--- src/rtl/seg7_scan_decoder.sv ---
// seg7_scan_decoder: watches an active-low multiplexed 7-segment bus and rebuilds per-digit nibbles.
// Defining SEG7_DP_EN adds decimal-point capture (dp in, digit_dp out).
module seg7_scan_decoder #(
  parameter int DIGITS        = 4,
  parameter int STABLE_CYCLES = 4
) (
  input  logic                      clk,
  input  logic                      rst,
  input  logic [6:0]                seg,
  input  logic [DIGITS-1:0]         an,
`ifdef SEG7_DP_EN
  input  logic                      dp,
  output logic [DIGITS-1:0]         digit_dp,
`endif
  output logic [4*DIGITS-1:0]       hex_out,
  output logic [DIGITS-1:0]         digit_valid,
  output logic [DIGITS-1:0]         digit_err,
  output logic                      upd_strobe,
  output logic [$clog2(DIGITS)-1:0] upd_index
);
  localparam int IW = $clog2(DIGITS);
  localparam int CW = $clog2(STABLE_CYCLES + 1);
  localparam int PW = DIGITS + 8;
  localparam logic [CW-1:0] CNT_MAX = CW'(STABLE_CYCLES);

  logic              in_dp;
  logic [PW-1:0]     pat_in;
  logic [PW-1:0]     s_pat;
  logic [6:0]        s_seg;
  logic [DIGITS-1:0] s_an;
  logic [DIGITS-1:0] an_low;
  logic              in_legal;
  logic [CW-1:0]     cnt;
  logic              accepted;
  logic              acc;
  logic [IW-1:0]     s_idx;
  logic              dec_ok;
  logic [3:0]        dec_nib;

`ifdef SEG7_DP_EN
  assign in_dp = dp;
`else
  assign in_dp = 1'b1;
`endif

  // The whole {dp, an, seg} tuple is the debounced pattern.
  assign pat_in = {in_dp, an, seg};
  assign s_seg  = s_pat[6:0];
  assign s_an   = s_pat[DIGITS+6:7];

  assign an_low   = ~an;
  assign in_legal = (an_low != '0) && ((an_low & (an_low - DIGITS'(1))) == '0);
  assign acc      = (cnt == CNT_MAX) && !accepted;

  always_comb begin
    s_idx = '0;
    for (int i = 0; i < DIGITS; i++)
      if (!s_an[i]) s_idx = IW'(i);
  end

  always_comb begin
    dec_ok  = 1'b1;
    dec_nib = 4'h0;
    case (s_seg)
      7'h40: dec_nib = 4'h0;
      7'h79: dec_nib = 4'h1;
      7'h24: dec_nib = 4'h2;
      7'h30: dec_nib = 4'h3;
      7'h19: dec_nib = 4'h4;
      7'h12: dec_nib = 4'h5;
      7'h02: dec_nib = 4'h6;
      7'h78: dec_nib = 4'h7;
      7'h00: dec_nib = 4'h8;
      7'h10: dec_nib = 4'h9;
      7'h08: dec_nib = 4'hA;
      7'h03: dec_nib = 4'hB;
      7'h46: dec_nib = 4'hC;
      7'h21: dec_nib = 4'hD;
      7'h06: dec_nib = 4'hE;
      7'h0E: dec_nib = 4'hF;
      default: dec_ok = 1'b0;
    endcase
  end

  always_ff @(posedge clk) begin
    if (rst) begin
      s_pat       <= '0;
      cnt         <= '0;
      accepted    <= 1'b0;
      hex_out     <= '0;
      digit_valid <= '0;
      digit_err   <= '0;
      upd_strobe  <= 1'b0;
      upd_index   <= '0;
`ifdef SEG7_DP_EN
      digit_dp    <= '0;
`endif
    end else begin
      s_pat      <= pat_in;
      upd_strobe <= 1'b0;
      if (!in_legal) begin
        cnt      <= '0;
        accepted <= 1'b0;
      end else if (pat_in != s_pat) begin
        cnt      <= CW'(1);
        accepted <= 1'b0;
      end else begin
        if (cnt != CNT_MAX) cnt <= cnt + CW'(1);
        if (acc) accepted <= 1'b1;
      end
      // Decode uses the registered pattern that has just completed its stable run.
      if (acc) begin
        upd_strobe <= 1'b1;
        upd_index  <= s_idx;
        if (s_seg == 7'h7F) begin
          digit_valid[s_idx] <= 1'b0;
          digit_err[s_idx]   <= 1'b0;
        end else if (dec_ok) begin
          hex_out[4*int'(s_idx) +: 4] <= dec_nib;
          digit_valid[s_idx]          <= 1'b1;
          digit_err[s_idx]            <= 1'b0;
        end else begin
          digit_valid[s_idx] <= 1'b0;
          digit_err[s_idx]   <= 1'b1;
        end
`ifdef SEG7_DP_EN
        digit_dp[s_idx] <= ~s_pat[PW-1];
`endif
      end
    end
  end
endmodule

--- config.mk ---
export PLATFORM = ihp-sg13g2
export DESIGN_NAME = seg7_scan_decoder
export DESIGN_NICKNAME = d
export VERILOG_FILES = /design/src/rtl/seg7_scan_decoder.sv
export SDC_FILE = /design/constraint.sdc
export NUM_CORES = 1
export LEC_CHECK = 0
export BUFFER_PORTS_ARGS = -buffer_cell sg13g2_buf_2
export CORE_UTILIZATION = 45
export DETAILED_ROUTE_END_ITERATION = 10
export HOLD_SLACK_MARGIN = 0.03
export PLACE_DENSITY_LB_ADDON = 0.15
export SLEW_MARGIN = 15
export SYNTH_ARGS = -nofsm -noshare
export SYNTH_HDL_FRONTEND = slang
export SYNTH_SLANG_ARGS = --single-unit
--- constraint.sdc ---
create_clock -name clk -period 1.7 [get_ports clk]
set_clock_uncertainty 0.15 [all_clocks]
set_input_delay 0.17 -clock clk [delete_from_list [all_inputs] [get_ports clk]]
set_output_delay 0.17 -clock clk [all_outputs]
set_load 0.005 [all_outputs]
==> metrics.yaml, run 1 <==
logic_synthesis:
  yosysTopAreaCellShare_pct: 49.1
  ys_warn_count: 1
  synth_most_common_cell: "dfrbpq_1"
  synth_seq_cells: 43
  netlist_instances: 249
  synthDistinctLibCells: 30
  synthTopCellsByCount: "43 x dfrbpq_1, 38 x nor2b_1, 18 x and2_1, 17 x nor2_1, 15 x nand2_1"
  synth_ff_type: "dfrbpq_1"
  syn_avg_cell_area_um2: 17.2
  synth_area_leaders: "dfrbpq_1 49%, nor2b_1 8.0%, mux2_1 5.9%"
  yosysTopAreaCell: "dfrbpq_1"
  synth_area_um2: 4290
  seq_area_frac_synth_pct: 49.1
floorplan:
  row_count: 25
  coreArea_um2: 9160
  io-pin-count: 40
  taps: 0
  initial_core_util_pct: 46.8
  die_w_um: 133
  die_y_um: 133
  die-area_um2: 17600
clock_network:
  cts-buffers-inserted: 9
  cts.sinks: 43
  clkLatencyLatePin_ns: 0.24
  clock_path_buffers: 2
  htreeDepth: 3
  clockRootBuffer: "buf_4"
  clkSlewWorstSetupHoldPaths_ns: 0.05
  cts_tree: "built"
  cts_resized: 0
worst_setup_path:
  cpMaxStageDelayCell: "dfrbpq_1"
  cp.arrival_ns: 1.55
  cp_data_required_time_ns: 1.67
  cp-start-kind: "flop"
  crit_chain: "buf_2 -> or2_2 -> a21oi_1 -> o21ai_1 -> nand2_1 -> o21ai_1 -> buf_2 -> mux2_1"
  crit_fanout: 8
  criticalPathCategory: "flop to flop"
  max_stage_delay_ns: 0.22
  end_kind: "flop"
timing:
  relSlewSlack_pct: 89.2
  period_needed_ns: 1.58
  fin_hold_ws_ns: 0.150
  drv_fanout: 0
  max_freq_mhz: 634
  hold_viol_final: 0
  finalCritPeriodShare_pct: 92.8
  final_max_slew_viol_count: 0
  worstMarginPinSlew_ns: 0.270
  finalSetupViolCount: 0
place:
  hpwl_um: 5800
  place_area_um2: 4890
  gp_congestion: 0.501
  portBuffers: 39
power_and_ir_drop:
  power.density_nw_per_um2: 374
  ir_worst_vdd_mv: 3.07
  power.leakage_nw: 265
global_route:
  grt_pass1_wl_um: 12200
  grt_pass1_vias: 2005
  grt_antenna_before_repair: 0
  grt_max_degree: 9
  grt_overflow: 0
  grt_use_total_pct: 6.28
run_status:
  status: "finished clean"
route:
  drtPass1Iterations: 4
  routed_via_density: 5.15
  vias: 1894
  dr.first_iter.drc_count: 120
  drcViolationCount: 0
  ant_nets: 0
  avgRoutedWirePerCell_um: 20.3
  routed_wl_um: 7470
min_path:
  hp-class: "flop to flop"
run:
  maxCapViolCount: 0
layout:
  diodes: 0
  syn_to_final_growth_pct: 23.1
  drive_gt1_share_pct: 16.3
  final_cell_area_um2: 5280
  nNetsFinal: 378
  post-route-util_pct: 57.6
  fill_cells: 523
## report_power, final
group	internal, W	total (W)	switching (W)
Combinational	0.0000687	0.000143	0.0000739
Clock	0.000203	0.000441	0.000237
Sequential	0.00138	0.00139	0.0000133
## worst max-delay path: cells and delay by family (launching register included)
| family | cells | cell delay (ns) |
|---|---|---|
| buffers and inverters | 2 | 0.28 |
| AND/OR/NAND/NOR | 2 | 0.30 |
| AO/OA/AOI/OAI | 3 | 0.34 |
| multiplexers | 1 | 0.17 |
| flip-flops | 1 | 0.22 |
## metal layers
metal / routed length [µm] / global-route usage (%) / share of wire (%) / vias to the layer above
Metal5: 0 / 0 / 0 / -
Metal4: 118 / 0 / 1.6 / 0
Metal3: 3240 / 9.45 / 43 / 25
Metal2: 4110 / 16.6 / 55 / 809
Metal1: - / - / - / 1060
## what timing repair did
action,4_1_cts,5_1_grt
endpoints found under the hold margin,14,0
setup buffers,0,4
hold buffers,12,0
endpoints found under the setup margin,0,18
## final timing paths
kind,start,end,slack (ns),depth (start not counted)
min reg2reg,digit_valid[3],digit_valid[3],0.15,2
max,s_pat[1],hex_out[1],0.12,8
min,digit_valid[3],digit_valid[3],0.15,2
max reg2reg,s_pat[1],hex_out[1],0.12,8
## placed cells by master (no fill, tap or decap)
cell type / netlist / final
buf_2: 0 / 44
dfrbpq_1: 43 / 43
tiehi: 1 / 43
nor2b_1: 38 / 38
and2_1: 18 / 18
buf_1: 2 / 18
nor2_1: 17 / 17
nand2_1: 15 / 15
mux2_1: 14 / 14
a21oi_1: 13 / 13
xnor2_1: 12 / 12
dlygate4sd3_1: 0 / 12
inv_1: 6 / 11
nor3_1: 11 / 11
o21ai_1: 9 / 9
buf_4: 2 / 9
nand2b_1: 8 / 8
a22oi_1: 6 / 6
nand3_1: 5 / 5
a21o_1: 4 / 4
nand4_1: 3 / 3
or2_2: 3 / 3
xor2_1: 2 / 2
nor4_2: 2 / 2
a221oi_1: 2 / 2
nor4_1: 2 / 2
and3_1: 1 / 1
or2_1: 1 / 1
or3_2: 1 / 1
nor3_2: 1 / 1
## registers in the layout (all words and copies together) (netlist names)
| signal | count |
|---|---|
| hex_out | 16 |
| s_pat | 12 |
| digit_err | 4 |
| digit_valid | 4 |
| cnt | 3 |
| upd_index | 2 |
| accepted | 1 |
| upd_strobe | 1 |
## stage by stage
step | std cells | total power [W] | TNS [ns] | worst slack [ns]
after detailed placement | 338 | 0.00153 | 0 | 0.0341
after floorplan | 291 | 0.00151 | 0 | 0.205
after global routing | 368 | 0.00205 | -0.0321 | -0.0127
final | 368 | 0.00198 | 0 | 0.122
after global placement | 338 | 0.00153 | 0 | 0.0799
after CTS | 364 | 0.00199 | 0 | 0.0281
## cell families (layout without fill, tap and decap cells)
| logic type | Yosys count | after routing | synth area share (%) |
|---|---|---|---|
| mux | 14 | 14 | 5.92 |
| compound gates | 34 | 34 | 8.03 |
| other cells | 1 | 43 | 0.169 |
| buf+inv | 17 | 94 | 5.41 |
| flops | 43 | 43 | 49.1 |
| simple gates | 126 | 126 | 26.6 |
| xor+xnor | 14 | 14 | 4.74 |
## cell type report
cell class	count	area (µm²)	area share, %
Clock buffer	9	131	2.48
Clock inverter	5	27.2	0.516
Inverter	6	32.7	0.619
Multi-Input combinational cell	188	1940	36.8
Sequential cell	43	2110	39.9
Tie cell	43	312	5.91
Timing Repair Buffer	74	726	13.8
Power figures use the tool's default switching activity.
==> run 2, diff against run 1 <==
Settings changed: CORE_UTILIZATION 45 to 25.
==> run 2 against run 1 <==
  * Count of clock-buffer cells in the layout unchanged
  * Routed wire length increased by 12%
  * Critical path depth fell by 1
  * Largest power group unchanged
  * Critical endpoint unchanged
  * Critical path type unchanged
  * Sequential cell count did not move
  * Clock power rose by 2%
  * Maximum frequency fell by 0.15%
  * Core utilization shrank 26 points
  * Register-to-register slack about the same
==> metrics.yaml, run 2 (synthesis gave the netlist of run 1 again) <==
timing:
  relSlewSlack_pct: 90.1  # was 89.2%
  max_freq_mhz: 633  # was 634 MHz
  period_needed_ns: 1.58  # about the same
  finalSetupViolCount: 0  # unchanged
  final_max_slew_viol_count: 0  # unchanged
  fin_setup_tns_ns: 0  # unchanged
  rsz0062_at_grt: "false"
  finalCritPeriodShare_pct: 92.9  # was 92.8%
  hold_viol_final: 0  # unchanged
  fin_hold_ws_ns: 0.153  # was 0.150 ns
  worstMarginPinSlew_ns: 0.248  # was 0.270 ns
  drv_fanout: 0  # unchanged
layout:
  reg.largest.list: "hex_out (16), s_pat (12)"  # unchanged
  drive_gt1_share_pct: 16.3  # about the same
  nNetsFinal: 377  # was 378
  mostFrequentLayoutCells: "43 x tiehi, 42 x dfrbpq_1, 42 x buf_2"  # was 44 x buf_2, 43 x dfrbpq_1, 43 x tiehi
  largest_reg_flops: 16  # unchanged
  multi_input_area_um2: 1950  # was 1940 µm²
  max_flop_register: "hex_out"  # unchanged
  syn_to_final_growth_pct: 22.9  # was 23.1%
  layout_commonest_cell: "tiehi"  # was buf_2
  diodes: 0  # unchanged
  fill_cells: 1161  # was 523
  seq_area_um2: 2110  # about the same
route:
  avgRoutedWirePerCell_um: 22.7  # was 20.3 µm
  dr.first_iter.drc_count: 66  # was 120
  routed_via_density: 5.24  # was 5.15
  drcViolationCount: 0  # unchanged
  routed_wl_um: 8330  # was 7470 µm
  ant_nets: 0  # unchanged
  drtPass1Iterations: 6  # was 4
  vias: 1923  # was 1894
global_route:
  grt_overflow: 0  # unchanged
  busiest_layer: "Metal2"  # unchanged
  grt_pass1_vias: 2114  # was 2005
  grt_antenna_before_repair: 0  # unchanged
  grtUsagemetal4_pct: 0  # unchanged
  grt_max_degree: 9  # unchanged
  grt_use_total_pct: 4.39  # was 6.28%
  grt_pass1_wl_um: 13400  # was 12200 µm
  grtUsagemetal3_pct: 7.04  # was 9.45%
  use_metal2_pct: 11.0  # was 16.6%
worst_setup_path:
  reg2reg_slack_ns: 0.12  # about the same
  cp-start-kind: "flop"  # unchanged
  crit_fanout: 8  # unchanged
  cp.arrival_ns: 1.54  # was 1.55 ns
  criticalPathCategory: "flop to flop"  # unchanged
  r2r_end: "hex_out[1]"  # unchanged
  r2r-start: "s_pat[6]"  # was s_pat[1]
  cp_data_required_time_ns: 1.66  # was 1.67 ns
  worst_r2r_path_depth: 7  # was 8
  end_kind: "flop"  # unchanged
floorplan:
  die-area_um2: 27600  # was 17600 µm²
  die_w_um: 166  # was 133 µm
  die_y_um: 166  # was 133 µm
  io-pin-count: 40  # unchanged
  initial_core_util_pct: 25.6  # was 46.8%
  taps: 0  # unchanged
  coreArea_um2: 16800  # was 9160 µm²
  row_count: 34  # was 25
power_and_ir_drop:
  ir_worst_vdd_mv: 9.07  # was 3.07 mV
  power.density_nw_per_um2: 377  # was 374 nW/µm²
  power.leakage_nw: 732  # was 265 nW
clock_network:
  cts.sinks: 43  # unchanged
  cts_tree: "built"  # unchanged
  htreeDepth: 3  # unchanged
  cts-buffers-inserted: 9  # unchanged
  clockRootBuffer: "buf_4"  # unchanged
  clock_path_buffers: 2  # unchanged
  clkLatencyLatePin_ns: 0.23  # was 0.24 ns
  clkSlewWorstSetupHoldPaths_ns: 0.05  # about the same
run_status:
  status: "finished clean"  # unchanged
min_path:
  hold_start: "digit_valid[0]"  # was digit_valid[3]
  holdPathEnd: "digit_valid[0]"  # was digit_valid[3]
  min_path_cells: 2  # unchanged
  hp-class: "flop to flop"  # unchanged
place:
  gp_congestion: 0.475  # was 0.501
  portBuffers: 39  # unchanged
  hpwl_um: 6490  # was 5800 µm
run:
  maxCapViolCount: 0  # unchanged
-- run 2: cell count changes in the layout (fill, tap and decap cells not counted), sizes merged --
cell  before  now
buf       71   70
-- run 2: per-stage QoR --
stage	worst slack [ns]	power, W	utilization [%]	instances	instance area (µm²)
after detailed placement	0.0848	0.00154	29.3	341	4910
after global routing	0.0202	0.00208	31.4	367	5270
after global placement	0.0944	0.00154	29.3	341	4910
final	0.120	0.00199	31.4	367	5270
after CTS	0.0641	0.00201	31.4	367	5260
after floorplan	0.205	0.00151	-	291	4590
-- run 2: cell type report --
class	count	share of cell area, %
Sequential cell	43	40.0
Multi-Input combinational cell	188	36.9
Timing Repair Buffer	73	13.6
Tie cell	43	5.92
Clock buffer	9	2.48
Inverter	6	0.619
Clock inverter	5	0.516
-- run 2: worst max-delay path: stages (launching register included) --
cell and delay (ns):
dfrbpq_1 0.27, or2_2 0.17, nor4_2 0.07, or2_1 0.14, or3_2 0.23, o21ai_1 0.10, buf_1 0.15, mux2_1 0.18
-- run 2: worst max-delay path by stage --
stage	from	to	slack, ns	cells after the start
4_1_cts	s_pat[1]	hex_out[12]	0.06	8
3_5_place_dp	s_pat[1]	hex_out[12]	0.08	8
6_report	s_pat[6]	hex_out[1]	0.12	7
3_3_place_gp	s_pat[1]	hex_out[14]	0.09	8
5_1_grt	s_pat[3]	hex_out[9]	0.02	8
2_1_floorplan	s_pat[6]	hex_out[0]	0.20	7
-- run 2: what timing repair did --
item,CTS,global route
hold buffers,12,0
setup endpoints to repair,0,14
endpoints found under the hold margin,13,0
resized for setup,0,4
setup buffers,0,0
-- run 2: where the power goes --
part / switching [W] / internal, W
Clock: 0.000248 / 0.000204
Sequential: 0.0000156 / 0.00138
Combinational: 0.0000727 / 0.0000685
Total: 0.000336 / 0.00165
-- run 2: routing by layer --
layer | up-vias | share of wire (%) | wire length, µm
Metal1 | 1061 | - | -
Metal2 | 836 | 54 | 4460
Metal3 | 24 | 45 | 3750
Metal4 | 2 | 1.3 | 105
Metal5 | - | 0.14 | 12
==> run 3, diff against run 2 <==
==> constraint.sdc (replaced) <==
create_clock -name clk -period 1.7 [get_ports clk]
set_clock_uncertainty 0.15 [all_clocks]
set_input_delay 0.255 -clock clk [delete_from_list [all_inputs] [get_ports clk]]
set_output_delay 0.255 -clock clk [all_outputs]
set_load 0.005 [all_outputs]
==> run 3 against run 2 <==
  * Routed wire length decreased by 1.4%
  * Count of clock-buffer cells in the layout did not move
  * Register-to-register slack about the same
  * Core utilization shrank 0.27 points
  * Global-route usage fell by 0.11 points
  * Cell count is 0.82% lower
  * First-iteration DRC count up 47%
==> metrics.yaml, run 3 (synthesis gave the netlist of run 1 again) <==
layout:
  drive_gt1_share_pct: 17.0  # was 16.3%
  diodes: 0  # unchanged
  largest_reg_flops: 16  # unchanged
  mostFrequentLayoutCells: "44 x buf_2, 43 x tiehi, 42 x dfrbpq_1"  # was 43 x tiehi, 42 x dfrbpq_1, 42 x buf_2
  layout_commonest_cell: "buf_2"  # was tiehi
  reg.largest.list: "hex_out (16), s_pat (12)"  # unchanged
  syn_to_final_growth_pct: 21.9  # was 22.9%
  max_flop_register: "hex_out"  # unchanged
  nNetsFinal: 374  # was 377
route:
  routed_wl_um: 8220  # was 8330 µm
  avgRoutedWirePerCell_um: 22.6  # was 22.7 µm
  dr.first_iter.drc_count: 97  # was 66
  vias: 1895  # was 1923
  wl_metal2_um: 4400  # was 4460 µm
  drtPass1Iterations: 4  # was 6
  dr_wl_metal3_um: 3670  # was 3750 µm
  drcViolationCount: 0  # unchanged
  metal4WireLength_um: 140  # was 105 µm
  ant_nets: 0  # unchanged
  routed_via_density: 5.21  # was 5.24
place:
  gp_congestion: 0.475  # about the same
  portBuffers: 39  # unchanged
  hpwl_um: 6430  # was 6490 µm
min_path:
  hp-class: "primary input to flop"  # was flop to flop
worst_setup_path:
  criticalPathCategory: "flop to flop"  # unchanged
  cp_top_family: "simple AND/OR/NAND/NOR gates"  # unchanged
  crit_fanout: 8  # unchanged
  cp.arrival_ns: 1.54  # about the same
  cp-start-kind: "flop"  # unchanged
  end_kind: "flop"  # unchanged
  max_stage_delay_ns: 0.28  # was 0.27 ns
  cpMaxStageDelayCell: "dfrbpq_1"  # unchanged
  path_buf_inv: 1  # unchanged
  crit_chain: "or2_2 -> nor4_2 -> or2_1 -> or3_2 -> o21ai_1 -> buf_1 -> mux2_1"  # unchanged
  reg2reg_slack_ns: 0.12  # about the same
  cp_data_required_time_ns: 1.67  # was 1.66 ns
floorplan:
  initial_core_util_pct: 25.6  # unchanged
  io-pin-count: 40  # unchanged
  row_count: 34  # unchanged
  die-area_um2: 27600  # unchanged
  die_y_um: 166  # unchanged
  taps: 0  # unchanged
  coreArea_um2: 16800  # unchanged
  die_w_um: 166  # unchanged
run_status:
  status: "finished clean"  # unchanged
power_and_ir_drop:
  p_sw_share_pct: 17.3  # was 16.9%
  switchingPower_w: 0.000345  # was 0.000336 W
  cell_internal_pwr_w: 0.00165  # about the same
  comb_power_share_pct: 6.9  # was 7.1%
  power.leakage_nw: 733  # was 732 nW
  power.density_nw_per_um2: 381  # was 377 nW/µm²
  clock_power_share_pct: 23.2  # was 22.8%
  seq_power_share_pct: 69.9  # was 70.1%
  ir_worst_vdd_mv: 2.80  # was 9.07 mV
  total_power_w: 0.00199  # about the same
timing:
  max_freq_mhz: 634  # was 633 MHz
  rsz0062_at_grt: "false"  # unchanged
  finalCritPeriodShare_pct: 92.8  # was 92.9%
  final_max_slew_viol_count: 0  # unchanged
  fin_setup_tns_ns: 0  # unchanged
  worstMarginPinSlew_ns: 0.262  # was 0.248 ns
  hold_viol_final: 0  # unchanged
  finalSetupViolCount: 0  # unchanged
  period_needed_ns: 1.58  # about the same
  drv_fanout: 0  # unchanged
  relSlewSlack_pct: 89.6  # was 90.1%
run:
  maxCapViolCount: 0  # unchanged
clock_network:
  clkLatencyLatePin_ns: 0.24  # was 0.23 ns
  cts_tree: "built"  # unchanged
  cts-buffers-inserted: 9  # unchanged
  clkSlewWorstSetupHoldPaths_ns: 0.06  # was 0.05 ns
  htreeDepth: 3  # unchanged
  cts.sinks: 43  # unchanged
  clockRootBuffer: "buf_4"  # unchanged
  clock_path_buffers: 2  # unchanged
global_route:
  grt_pass1_wl_um: 13100  # was 13400 µm
  grt_use_total_pct: 4.28  # was 4.39%
  grt_pass1_vias: 2026  # was 2114
  grt_overflow: 0  # unchanged
  grt_max_degree: 9  # unchanged
  grt_antenna_before_repair: 0  # unchanged
==> run 3: cell types whose count changed in the layout (fill, tap and decap cells not counted) <==
cell,delta
dlygate4sd3_1,-3
buf_1,-2
buf_2,+2
==> run 3: worst paths after layout <==
| kind | start | cells after the start | endpoint |
|---|---|---|---|
| setup / recovery | s_pat[6] | 7 | hex_out[4] |
| hold / removal | rst | 2 | digit_valid[2] |
| setup reg to reg | s_pat[6] | 7 | hex_out[4] |
| hold reg to reg | digit_err[2] | 2 | digit_err[2] |
==> run 3: power by group through the flow <==
stage               Clock, W  Combinational (W)  Sequential [W]
floorplan                  0           0.000109         0.00140
global placement           0           0.000125         0.00141
detailed placement         0           0.000124         0.00141
CTS                 0.000491           0.000134         0.00139
global route        0.000534           0.000155         0.00139
finish              0.000463           0.000137         0.00139
==> run 3: area by class of cell <==
type	count	area, µm²
clock inverter	5	27.2
fill	1163	11600
inverter	6	32.7
sequential	43	2110
multi-input combinational	188	1950
timing repair buffer	70	670
tie	43	312
clock buffer	9	131
==> run 3: what timing repair did <==
item                                    in CTS  in global routing
endpoints found under the setup margin       0                 15
hold buffers                                 7                  2
setup buffers                                0                  0
endpoints found under the hold margin        7                  2
resized for setup                            0                  5
==> run 3: layer usage <==
metal	vias up	track usage, %	part of all wire (%)
Metal4	0	0	1.7
Metal1	1053	-	-
Metal5	-	0	0
Metal3	24	6.82	45
Metal2	818	10.7	54
==> run 3: per-stage QoR <==
stage,std cells,worst slack (ns),hold WS (ns),instance area (µm²),util [%]
floorplan,291,0.205,0.128,4590,-
global route,364,0.00939,0.0324,5230,31.2
detailed placement,341,0.0957,0.144,4910,29.3
finish,364,0.123,0.0497,5230,31.2
CTS,362,0.0692,0.0366,5180,30.9
global placement,341,0.0945,0.136,4910,29.3
